==> src/rtl/branch_pkg.sv <==
// Shared types and constants for the branch resolution block.
// Branch offsets are in instruction words; INSTR_SHIFT turns them into bytes.
package branch_pkg;

  typedef enum logic [1:0] {
    NONE = 2'd0,
    CBZ  = 2'd1,
    CBNZ = 2'd2,
    B    = 2'd3
  } br_kind_e;

  localparam int N_DEFAULT   = 64;
  localparam int INSTR_SHIFT = 2;

endpackage

==> src/rtl/branch_resolve_cond.sv <==
// Combinational taken decision for the instruction sitting in M.
module branch_cond
  import branch_pkg::*;
(
  input  logic     valid,
  input  br_kind_e kind,
  input  logic     zero,
  output logic     take
);

  always_comb begin
    take = 1'b0;
    case (kind)
      B:       take = valid;
      CBZ:     take = valid & zero;
      CBNZ:    take = valid & ~zero;
      default: take = 1'b0;
    endcase
  end

endmodule

==> src/rtl/branch_resolve.sv <==
// Two-stage (E, M) branch resolution: target computed on E->M, redirect and
// flush issued from M registers only, plus a saturating taken-branch counter.
module branch_resolve
  import branch_pkg::*;
#(
  parameter int N     = N_DEFAULT,
  parameter int CNT_W = 32
) (
  input  logic             clk,
  input  logic             reset,
  input  logic             valid_D,
  input  br_kind_e         kind_D,
  input  logic [N-1:0]     PC_D,
  input  logic [N-1:0]     imm_D,
  input  logic             zero_E,
  output logic             PCSrc_F,
  output logic [N-1:0]     PCBranch_F,
  output logic             flush_DE,
  output logic [CNT_W-1:0] taken_cnt
);

  logic         valid_E;
  br_kind_e     kind_E;
  logic [N-1:0] PC_E;
  logic [N-1:0] imm_E;

  logic         valid_M;
  br_kind_e     kind_M;
  logic         zero_M;
  logic [N-1:0] target_M;

  logic         take_M;

  branch_cond u_cond (
    .valid (valid_M),
    .kind  (kind_M),
    .zero  (zero_M),
    .take  (take_M)
  );

  // A redirect out of M squashes whatever is entering E and M this cycle.
  always_ff @(posedge clk or negedge reset) begin
    if (!reset) begin
      valid_E  <= 1'b0;
      kind_E   <= NONE;
      PC_E     <= '0;
      imm_E    <= '0;
      valid_M  <= 1'b0;
      kind_M   <= NONE;
      zero_M   <= 1'b0;
      target_M <= '0;
    end else begin
      valid_E  <= valid_D & ~PCSrc_F;
      kind_E   <= kind_D;
      PC_E     <= PC_D;
      imm_E    <= imm_D;
      valid_M  <= valid_E & ~PCSrc_F;
      kind_M   <= kind_E;
      zero_M   <= zero_E;
      target_M <= PC_E + (imm_E << INSTR_SHIFT);
    end
  end

  always_ff @(posedge clk or negedge reset) begin
    if (!reset) begin
      taken_cnt <= '0;
    end else if (PCSrc_F && (taken_cnt != '1)) begin
      taken_cnt <= taken_cnt + CNT_W'(1);
    end
  end

  assign PCSrc_F    = take_M;
  assign flush_DE   = take_M;
  assign PCBranch_F = valid_M ? target_M : '0;

endmodule
==> config.mk <==
export PLATFORM = ihp-sg13g2
export DESIGN_NAME = branch_resolve
export DESIGN_NICKNAME = d
export VERILOG_FILES = /design/src/rtl/branch_pkg.sv /design/src/rtl/branch_resolve_cond.sv /design/src/rtl/branch_resolve.sv
export SDC_FILE = /design/constraint.sdc
export NUM_CORES = 1
export LEC_CHECK = 0
export ABC_AREA = 0
export ABC_CLOCK_PERIOD_IN_PS = 2970
export BUFFER_PORTS_ARGS = -buffer_cell sg13g2_buf_1
export CAP_MARGIN = 15
export CORE_ASPECT_RATIO = 1.5
export CORE_MARGIN = 25
export CORE_UTILIZATION = 50
export CTS_CLUSTER_DIAMETER = 200
export DETAILED_ROUTE_END_ITERATION = 16
export PLACE_DENSITY_LB_ADDON = 0.08
export SLEW_MARGIN = 40
export SYNTH_ARGS = -nofsm -noshare
export SYNTH_HDL_FRONTEND = slang
export SYNTH_HIERARCHICAL = 1
export SYNTH_SLANG_ARGS = --single-unit
==> constraint.sdc <==
create_clock -name clk -period 2.97 [get_ports clk]
set_clock_uncertainty 0.05 [all_clocks]
set_input_delay 0.297 -clock clk [delete_from_list [all_inputs] [get_ports clk]]
set_output_delay 0.297 -clock clk [all_outputs]
set_load 0.01 [all_outputs]
==> results of run 1 <==
repair_timing:
item | in CTS | in global routing
setup buffers | 0 | 1
endpoints found under the hold margin | 0 | 5
hold buffers | 0 | 5
endpoints found under the setup margin | 0 | 3
stage by stage:
stage | setup slack (ps) | instance area (µm²) | hold slack, ps | instances
2_1_floorplan | 788 | 20000 | 134 | 1114
3_3_place_gp | 304 | 21500 | 134 | 1329
3_5_place_dp | 272 | 21500 | 134 | 1329
4_1_cts | 262 | 23200 | 4.22 | 1371
5_1_grt | 39.7 | 23300 | 0.109 | 1377
6_report | 423 | 23300 | 36.1 | 1377
cell families after synthesis:
family,Yosys count
buffers and inverters,127
AND/OR/NAND/NOR,394
AO/OA/AOI/OAI,211
XOR/XNOR,152
flip-flops,229
multiplexers,1
power breakdown:
group	switching, mW	total (mW)	internal (mW)
clock	0.879	2.69	1.81
combinational	0.369	0.675	0.307
sequential	0.123	4.59	4.46
cell usage after synthesis (22+ instances only):
master,number
nand2_1,69
and2_1,90
dfrbpq_1,229
buf_1,56
xnor2_1,89
o21ai_1,81
nand3_1,33
a21o_1,23
a21oi_1,68
nor3_1,32
xor2_1,63
inv_1,59
nor2_1,78
a221oi_1,22
metal layers:
metal   vias up  GRT usage, %  share of wire, %
Metal5        -             0                 0
Metal3       79          12.5                45
Metal2     3517          19.0                54
Metal1     4440             -                 -
Metal4        0         0.238               1.4
flip-flops by register name (all words and copies together) (netlist names):
signal,count
PC_E,64
kind_M,2
zero_M,1
valid_M,1
imm_E,62
taken_cnt,32
kind_E,2
target_M,64
valid_E,1
final cells by class:
| type | count | area, µm² | share of cell area (%) |
|---|---|---|---|
| Timing Repair Buffer | 289 | 2150 | 9.24 |
| Clock buffer | 42 | 1690 | 7.26 |
| Inverter | 59 | 321 | 1.38 |
| Multi-Input combinational cell | 758 | 7880 | 33.9 |
| Sequential cell | 229 | 11200 | 48.2 |
worst max-delay path by stage:
| stage | start | end | depth (start not counted) |
|---|---|---|---|
| after global routing | imm_E[12] | target_M[37] | 14 |
| after detailed placement | imm_E[12] | target_M[60] | 13 |
| after CTS | imm_E[12] | target_M[60] | 13 |
| after floorplan | imm_E[12] | target_M[60] | 15 |
| final | imm_E[12] | target_M[41] | 14 |
| after global placement | imm_E[12] | target_M[60] | 13 |
==> key figures, run 1 <==
Outcome
  – Status: finished clean

Yosys
  – Main combinational cell family by area after synthesis: simple AND/OR/NAND/NOR gates
  – Syn Nets: 1248
  – Xor and xnor area share after synthesis: 11.0%
  – Cells after Synth: 1114
  – Sequential area share after synthesis: 56.1%
  – Multiplexer share of the synthesized area: less than 1%
  – Complex-gate fraction of the synthesized area: 10.8%
  – YS warnings: 4
  – Cell accounting for the most synthesized area: dfrbpq_1
  – Cell Area, Synth: approximately 20000 µm²
  – Yosys top cell area share: 56.1%
  – Most frequently used flop master after synthesis: dfrbpq_1
  – Post-synthesis average cell area: 17.9 µm²
  – Netlist cell types: 33
  – Synth Register Bits: 229
  – Simple-Gate Fraction of Synth Area: about 18%
  – Top post-synthesis cells by area: dfrbpq_1 56%, xnor2_1 6.5%, xor2_1 4.6%

Routing
  – Metal3 WL: around 17 mm
  – Total length of routed Metal4 wires: 518 µm
  – Routed WL per cell: approximately 27 µm
  – Final wirelength: 36.7 mm
  – Detailed Route Iter0 Violations: approximately 360
  – Antenna Violating Nets Remaining: 0
  – DR vias/cell: 5.84
  – DRT Metal2 WL: between 15 and 20 mm
  – DRT Pass-1 Iters: 4
  – Total vias in the final route: 8036
  – Drt drc: 0

Worst hold path
  – Hold Startpoint: imm_D[39]
  – HP Class: in2reg
  – WHS Endpoint: imm_E[39]
  – Hold depth: 1

Critical path
  – Critical path capture point type: flop
  – Worst Path Buf+Inv: 1
  – Critical Path RT: 3090 ps
  – Critical Path Start Type: flop
  – CP max FO: 6
  – Worst-path cell chain: xor2_1, nand3_1, nor4_1, nor4_1, nand4_1, o21ai_1, buf_1, o21ai_1, o21ai_1, nand3_1, a21o_1, a21oi_1, o21ai_1, xor2_1
  – Setup CP Type: reg2reg
  – Reg2reg end: target_M[41]
  – Critical path's most frequent cell: o21ai_1
  – Arrival @ worst endpoint: 2660 ps
  – Crit path largest cell delay: 260 ps
  – CP delay by family, top: compound AO/OA/AOI/OAI gates
  – CP max-delay cell: o21ai_1
  – Cells on worst reg2reg path: 14
  – Setup slack, reg-to-reg: 420 ps
  – RR Startpoint: imm_E[12]

Layout
  – Diodes inserted: 0
  – Commonest cells after routing, fill and taps aside: 281 x buf_1, 229 x dfrbpq_1, 90 x and2_1, 89 x xnor2_1, 81 x o21ai_1
  – Fillers: ~2100
  – Final core occ: 59.1%
  – Nets: 1509
  – Layout area overhead: 16.3%
  – Share of layout cells above drive strength 1: 3.63%
  – Commonest non-fill, non-tap cell in the layout: buf_1

STA
  – Final setup vio count: 0
  – Fin Setup TNS: 0 ps
  – Max-fanout violation count: 0
  – Worst slew margin: approximately four fifths
  – Hold Fails Final Rpt: 0
  – Fmax: 393 MHz
  – Fin crit period: 2550 ps
  – Crit share post-route: 85.7%
  – Worst slew pin tran: 456 ps
  – RSZ-0062 raised after global routing: no
  – Max-slew violation count: 0

Placement
  – GP Congestion: 0.542
  – Post-DP HPWL: 29.5 mm
  – Port Buffers: 229

Die
  – I/O Pins: approximately 230
  – Initial Utilization: around half
  – Die area: between 60000 and 70000 µm²
  – Row count: between 60 and 70
  – Taps Inserted: 0
  – Core Area: between 30000 and 40000 µm²
  – Die width: 213 µm
  – Die Height: 295 µm

Power
  – Pwr per Cell Area: 342 nW/µm²
  – VDD IR max: 3.65 mV
  – Total power: 7.95 mW
  – Leak: between 1000 and 1500 nW

CTS
  – Clk sinks: about 230
  – CTS tree: done
  – Clock Tree Buf Depth: 3
  – H-tree depth: 3
  – Root buffer cell: buf_8
  – Post-cts resize count: 0
  – Number of buffers created by CTS: 38
  – Latest clock arrival within the worst-skew pair: 290 ps
  – Clk pin slew, worst setup/hold paths: ~20 ps

Global routing
  – First-pass GRT wire length: 56.1 mm
  – Antenna violations before repair: 0
  – Largest net degree at the start of global routing: 9
  – Vias in the first global route: 8204
  – Gr usage total: 7.77%
  – Congestion Overflow GR: 0

Job
  – Maxcap violations: 0
(Power assumes the default switching activity.)
==> run 2: changes to the inputs <==
--- a/config.mk
+++ b/config.mk
@@ -14,6 +14,7 @@
 export CORE_UTILIZATION = 50
 export CTS_CLUSTER_DIAMETER = 200
 export DETAILED_ROUTE_END_ITERATION = 16
+export HOLD_SLACK_MARGIN = 0.15
 export PLACE_DENSITY_LB_ADDON = 0.08
 export SLEW_MARGIN = 40
 export SYNTH_ARGS = -nofsm -noshare
==> run 2 against run 1 <==
Highest routed layer unchanged. Final cell count grew 9.4%. Die area is the same. Critical path type unchanged. Wire length grew 7.0%. Core utilization grew 5.4 points. First-iteration DRC count grew 2.2%. Fmax shrank 0.10%.
==> key figures, run 2 (synthesized netlist as in run 1, its figures left out) <==
Outcome
  – Status: finished clean

Global routing
  – Antenna violations before repair: 0 (unchanged)
  – Largest net degree at the start of global routing: 9 (unchanged)
  – First-pass GRT wire length: 60.8 mm (+8.4%)
  – Gr usage total: 8.34% (+0.57 points)
  – Vias in the first global route: 8866 (+8.1%)
  – Congestion Overflow GR: 0 (unchanged)

Die
  – Die Height: 295 µm (unchanged)
  – Core Area: 39400 µm² (unchanged)
  – Row count: 64 (unchanged)
  – Taps Inserted: 0 (unchanged)
  – Die area: 62900 µm² (unchanged)
  – Initial Utilization: 50.8% (unchanged)
  – Die width: 213 µm (unchanged)
  – I/O Pins: 232 (unchanged)

Layout
  – Diodes inserted: 0 (unchanged)
  – Share of layout cells above drive strength 1: 3.32% (-0.31 points)
  – Top Registers: PC_E x64, target_M x64, imm_E x62
  – Nets: 1638 (+8.5%)
  – Commonest non-fill, non-tap cell in the layout: buf_1
  – Commonest cells after routing, fill and taps aside: 281 x buf_1, 229 x dfrbpq_1, 134 x dlygate4sd3_1, 90 x and2_1, 89 x xnor2_1
  – Layout area overhead: 26.8%

CTS
  – CTS tree: done
  – Clock Tree Buf Depth: 3 (unchanged)
  – H-tree depth: 3 (unchanged)
  – Clk sinks: 229 (unchanged)
  – Latest clock arrival within the worst-skew pair: 290 ps (about the same)
  – Clk pin slew, worst setup/hold paths: 20 ps (about the same)
  – Post-cts resize count: 0 (unchanged)
  – Number of buffers created by CTS: 38 (unchanged)
  – Root buffer cell: buf_8

STA
  – RSZ-0062 raised after global routing: no
  – Max-slew violation count: 0 (unchanged)
  – Fmax: 392 MHz (-0.10%)
  – Fin crit period: 2550 ps (+2.57 ps)
  – Final setup vio count: 0 (unchanged)
  – Max-fanout violation count: 0 (unchanged)
  – Crit share post-route: 85.8% (+0.087 points)
  – Worst slew pin tran: 432 ps (-23.7 ps)
  – Setup ws final: 421 ps (-2.57 ps)
  – Hold slack: 206 ps (+170 ps)
  – Worst slew margin: 82.8% (+0.95 points)
  – Fin Setup TNS: 0 ps (unchanged)
  – Hold Fails Final Rpt: 0 (unchanged)

Placement
  – GP Congestion: 0.542 (unchanged)
  – Port Buffers: 229 (unchanged)
  – Post-DP HPWL: 29.5 mm (unchanged)
  – Worst slack at placement: 272 ps (unchanged)

Power
  – VDD IR max: 3.42 mV (-6.4%)
  – Leak: 1070 nW (-6.8%)
  – Total power: 8.07 mW (+1.5%)
  – Pwr per Cell Area: 318 nW/µm² (-7.0%)

Routing
  – DRT Pass-1 Iters: 4 (unchanged)
  – DR vias/cell: 5.68 (-2.7%)
  – Detailed Route Iter0 Violations: 371 (+2.2%)
  – Final wirelength: 39.3 mm (+7.0%)
  – Routed WL per cell: 26.1 µm (-2.1%)
  – Total vias in the final route: 8554 (+6.4%)
  – Antenna Violating Nets Remaining: 0 (unchanged)
  – Drt drc: 0 (unchanged)

Critical path
  – CP max FO: 6 (unchanged)
  – Critical path capture point type: flop
  – Setup CP Type: reg2reg
  – Critical Path Start Type: flop
  – Critical Path RT: 3080 ps (about the same)
  – Arrival @ worst endpoint: 2660 ps (about the same)

Worst hold path
  – HP Class: reg2reg

Job
  – Maxcap violations: 0 (unchanged)
[run 2: critical path: stages, from the launching register on]
cell and delay, ps:
dfrbpq_1 240, xor2_1 150, nand3_1 120, nor4_1 70, nor4_1 230, nand4_1 160
o21ai_1 260, buf_1 210, o21ai_1 180, o21ai_1 190, nand3_1 120, a21o_1 150
a21oi_1 120, o21ai_1 90, xor2_1 100
[run 2: what timing repair did]
action                                 CTS  global route
endpoints found under the hold margin  134             0
setup endpoints to repair                0             3
setup buffers                            0             1
hold buffers                           134             0
[run 2: final timing paths]
check                           from       endpoint  slack, ps  cells after the start
max                        imm_E[12]   target_M[41]        420                     14
min                          valid_E        valid_M        210                      1
max reg2reg                imm_E[12]   target_M[41]        420                     14
min reg2reg                  valid_E        valid_M        210                      1
max in group asynchronous      reset   target_M[49]       1670                      5
min in group asynchronous      reset  taken_cnt[18]        480                      2
[run 2: report_power, final]
| part | switching (mW) | total (mW) | internal [mW] |
|---|---|---|---|
| Clock | 0.881 | 2.69 | 1.81 |
| Combinational | 0.390 | 0.787 | 0.397 |
| Sequential | 0.126 | 4.59 | 4.46 |
[run 2: area by class of cell]
class,instances,area (µm²)
repair buffers,418,4250
multi-input cells,758,7880
clock buffers,42,1690
fillers,1921,14000
flip-flops and latches,229,11200
inverters,59,321
[run 2: layer usage]
metal / up-vias / global-route usage [%] / wire length, µm
Metal2: 3781 / 21.2 / 21800
Metal5: - / 0 / 0
Metal3: 75 / 12.8 / 16800
Metal4: 0 / 0.245 / 673
Metal1: 4698 / - / -
[run 2: metrics by stage]
| stage | std cells | cell area (µm²) | utilization [%] |
|---|---|---|---|
| 6_report | 1506 | 25400 | 64.4 |
| 5_1_grt | 1506 | 25400 | 64.4 |
| 4_1_cts | 1505 | 25400 | 64.4 |
| 3_5_place_dp | 1329 | 21500 | 54.6 |
| 3_3_place_gp | 1329 | 21500 | 54.6 |
| 2_1_floorplan | 1114 | 20000 | - |
==> run 3: changes to the inputs <==
--- a/config.mk
+++ b/config.mk
@@ -7,13 +7,13 @@
 export LEC_CHECK = 0
 export ABC_AREA = 0
 export ABC_CLOCK_PERIOD_IN_PS = 2970
-export BUFFER_PORTS_ARGS = -buffer_cell sg13g2_buf_1
 export CAP_MARGIN = 15
 export CORE_ASPECT_RATIO = 1.5
 export CORE_MARGIN = 25
 export CORE_UTILIZATION = 50
 export CTS_CLUSTER_DIAMETER = 200
 export DETAILED_ROUTE_END_ITERATION = 16
+export DONT_BUFFER_PORTS = 1
 export HOLD_SLACK_MARGIN = 0.15
 export PLACE_DENSITY_LB_ADDON = 0.08
 export SLEW_MARGIN = 40
==> run 3 against run 2 <==
Cell area shrank 7.6%. Wire length shrank 5.9%. Critical endpoint unchanged. Largest cell class unchanged. Global-route usage shrank 0.59 points. Clock-buffer cell count is the same. Critical path depth is the same. Fmax shrank 1.5%. Flip-flop and latch count is the same. First-iteration DRC count grew 10%. Sequential power is essentially flat. Register-to-register slack lost 40 ps. Sequential share of layout area grew 3.6 points.
==> key figures, run 3 (synthesized netlist as in run 1, its figures left out) <==
CTS
  – Clock Tree Buf Depth: 3 (unchanged)
  – Clk sinks: 229 (unchanged)
  – Clk pin slew, worst setup/hold paths: 20 ps (about the same)
  – Number of buffers created by CTS: 38 (unchanged)
  – Latest clock arrival within the worst-skew pair: 290 ps (about the same)
  – CTS tree: done
  – H-tree depth: 3 (unchanged)
  – Root buffer cell: buf_8
  – Post-cts resize count: 0 (unchanged)

STA
  – Crit share post-route: 87.1% (+1.3 points)
  – Max-slew violation count: 0 (unchanged)
  – RSZ-0062 raised after global routing: no
  – Hold slack: 91.1 ps (-115 ps)
  – Fin crit period: 2590 ps (+39.0 ps)
  – Hold Fails Final Rpt: 0 (unchanged)
  – Final setup vio count: 0 (unchanged)
  – Worst slew margin: 78.1% (-4.7 points)
  – Fmax: 386 MHz (-1.5%)
  – Max-fanout violation count: 0 (unchanged)
  – Fin Setup TNS: 0 ps (unchanged)
  – Worst slew pin tran: 550 ps (+118 ps)

Global routing
  – Largest net degree at the start of global routing: 229 (+220)
  – Congestion Overflow GR: 0 (unchanged)
  – First-pass GRT wire length: 55.8 mm (-8.3%)
  – Gr usage total: 7.75% (-0.59 points)
  – Vias in the first global route: 7777 (-12%)
  – Antenna violations before repair: 0 (unchanged)

Critical path
  – RR Startpoint: imm_E[12]
  – Reg2reg end: target_M[41]
  – Cells on worst reg2reg path: 14 (unchanged)
  – Critical path capture point type: flop
  – Arrival @ worst endpoint: 2700 ps (+40 ps)
  – Critical Path Start Type: flop
  – Setup CP Type: reg2reg
  – Setup slack, reg-to-reg: 380 ps (-40 ps)
  – CP max FO: 6 (unchanged)
  – Critical Path RT: 3080 ps (about the same)

Routing
  – Metal3 WL: 16.5 mm (-2.1%)
  – DRT Pass-1 Iters: 5 (+1)
  – Detailed Route Iter0 Violations: 409 (+10%)
  – Total length of routed Metal4 wires: 346 µm (-49%)
  – Antenna Violating Nets Remaining: 0 (unchanged)
  – Uppermost layer routed: Metal4
  – Drt drc: 0 (unchanged)
  – Routed WL per cell: 29.8 µm (+14%)
  – DR vias/cell: 6.16 (+8.4%)
  – DRT Metal2 WL: 20.2 mm (-7.6%)
  – Final wirelength: 37.0 mm (-5.9%)
  – Total vias in the final route: 7637 (-11%)

Die
  – Initial Utilization: 50.8% (unchanged)
  – Die Height: 295 µm (unchanged)
  – Die area: 62900 µm² (unchanged)
  – Row count: 64 (unchanged)
  – Taps Inserted: 0 (unchanged)
  – I/O Pins: 232 (unchanged)
  – Die width: 213 µm (unchanged)
  – Core Area: 39400 µm² (unchanged)

Placement
  – Port Buffers: 0 (-100%)
  – GP Congestion: 0.542 (about the same)
  – Post-DP HPWL: 27.0 mm (-8.5%)
  – DP Area: 19500 µm² (-9.0%)

Power
  – Leak: 1180 nW (+11%)
  – Pwr per Cell Area: 338 nW/µm² (+6.4%)
  – VDD IR max: 3.77 mV (+10%)
  – Total power: 7.93 mW (-1.7%)

Layout
  – Commonest cells after routing, fill and taps aside: 229 x dfrbpq_1, 135 x dlygate4sd3_1, 90 x and2_1, 89 x xnor2_1, 81 x o21ai_1
  – Nets: 1372 (-16%)
  – Diodes inserted: 0 (unchanged)
  – Area of the multi-input gates: 7880 µm² (unchanged)
  – Post-route cell area: 23400 µm² (-7.6%)
  – Fillers: 1955 (+1.8%)
  – Commonest non-fill, non-tap cell in the layout: dfrbpq_1
  – Register Area: 11200 µm² (unchanged)
  – Layout area overhead: 17.2%
  – Top Registers: PC_E x64, target_M x64, imm_E x62
  – Share of layout cells above drive strength 1: 3.79% (+0.47 points)

Job
  – Maxcap violations: 0 (unchanged)

Worst hold path
  – HP Class: in2async

Outcome
  – Status: finished clean
[run 3: cell count changes in the layout (fill, tap and decap cells not counted), sizes merged]
cell,previous run,this run
dlygate4sd3,134,135
buf,326,59
[run 3: per-stage QoR]
| stage | utilization (%) | setup slack (ps) | cells |
|---|---|---|---|
| after global routing | 59.5 | 38.4 | 1240 |
| after detailed placement | 49.6 | 214 | 1062 |
| after global placement | 49.6 | 269 | 1062 |
| after CTS | 59.5 | 185 | 1239 |
| after floorplan | - | 788 | 1114 |
| final | 59.5 | 382 | 1240 |
[run 3: routing by layer]
layer / vias up / global-route usage (%)
Metal5: - / 0
Metal4: 0 / 0.0140
Metal3: 70 / 12.3
Metal2: 3416 / 19.4
Metal1: 4151 / -
[run 3: timing repair]
action | CTS | global route
hold endpoints to repair | 136 | 0
hold buffers | 135 | 0
endpoints found under the setup margin | 0 | 2
setup buffers | 0 | 1
[run 3: worst max-delay path, stage by stage (launching register included)]
cell	delay [ps]
dfrbpq_1	250
xor2_1	150
nand3_1	120
nor4_1	70
nor4_1	240
nand4_1	160
o21ai_1	260
buf_1	200
o21ai_1	180
o21ai_1	200
nand3_1	120
a21o_1	150
a21oi_1	130
o21ai_1	90
xor2_1	100
[run 3: worst max path at each step]
stage	startpoint	endpoint	slack (ps)	cells past startpoint
floorplan	imm_E[12]	target_M[60]	790	15
global placement	imm_E[12]	target_M[60]	270	13
detailed placement	imm_E[12]	target_M[60]	210	13
CTS	imm_E[12]	target_M[60]	190	13
global route	imm_E[12]	target_M[41]	40	14
finish	imm_E[12]	target_M[41]	380	14
[run 3: final cells by class]
| class | count | area share (%) |
|---|---|---|
| flip-flops and latches | 229 | 47.9 |
| multi-input cells | 758 | 33.6 |
| repair buffers | 152 | 9.93 |
| clock buffers | 42 | 7.20 |
| inverters | 59 | 1.37 |
[run 3: where the power goes]
group | switching (mW) | internal, mW
combinational | 0.303 | 0.327
sequential | 0.143 | 4.46
clock | 0.882 | 1.81
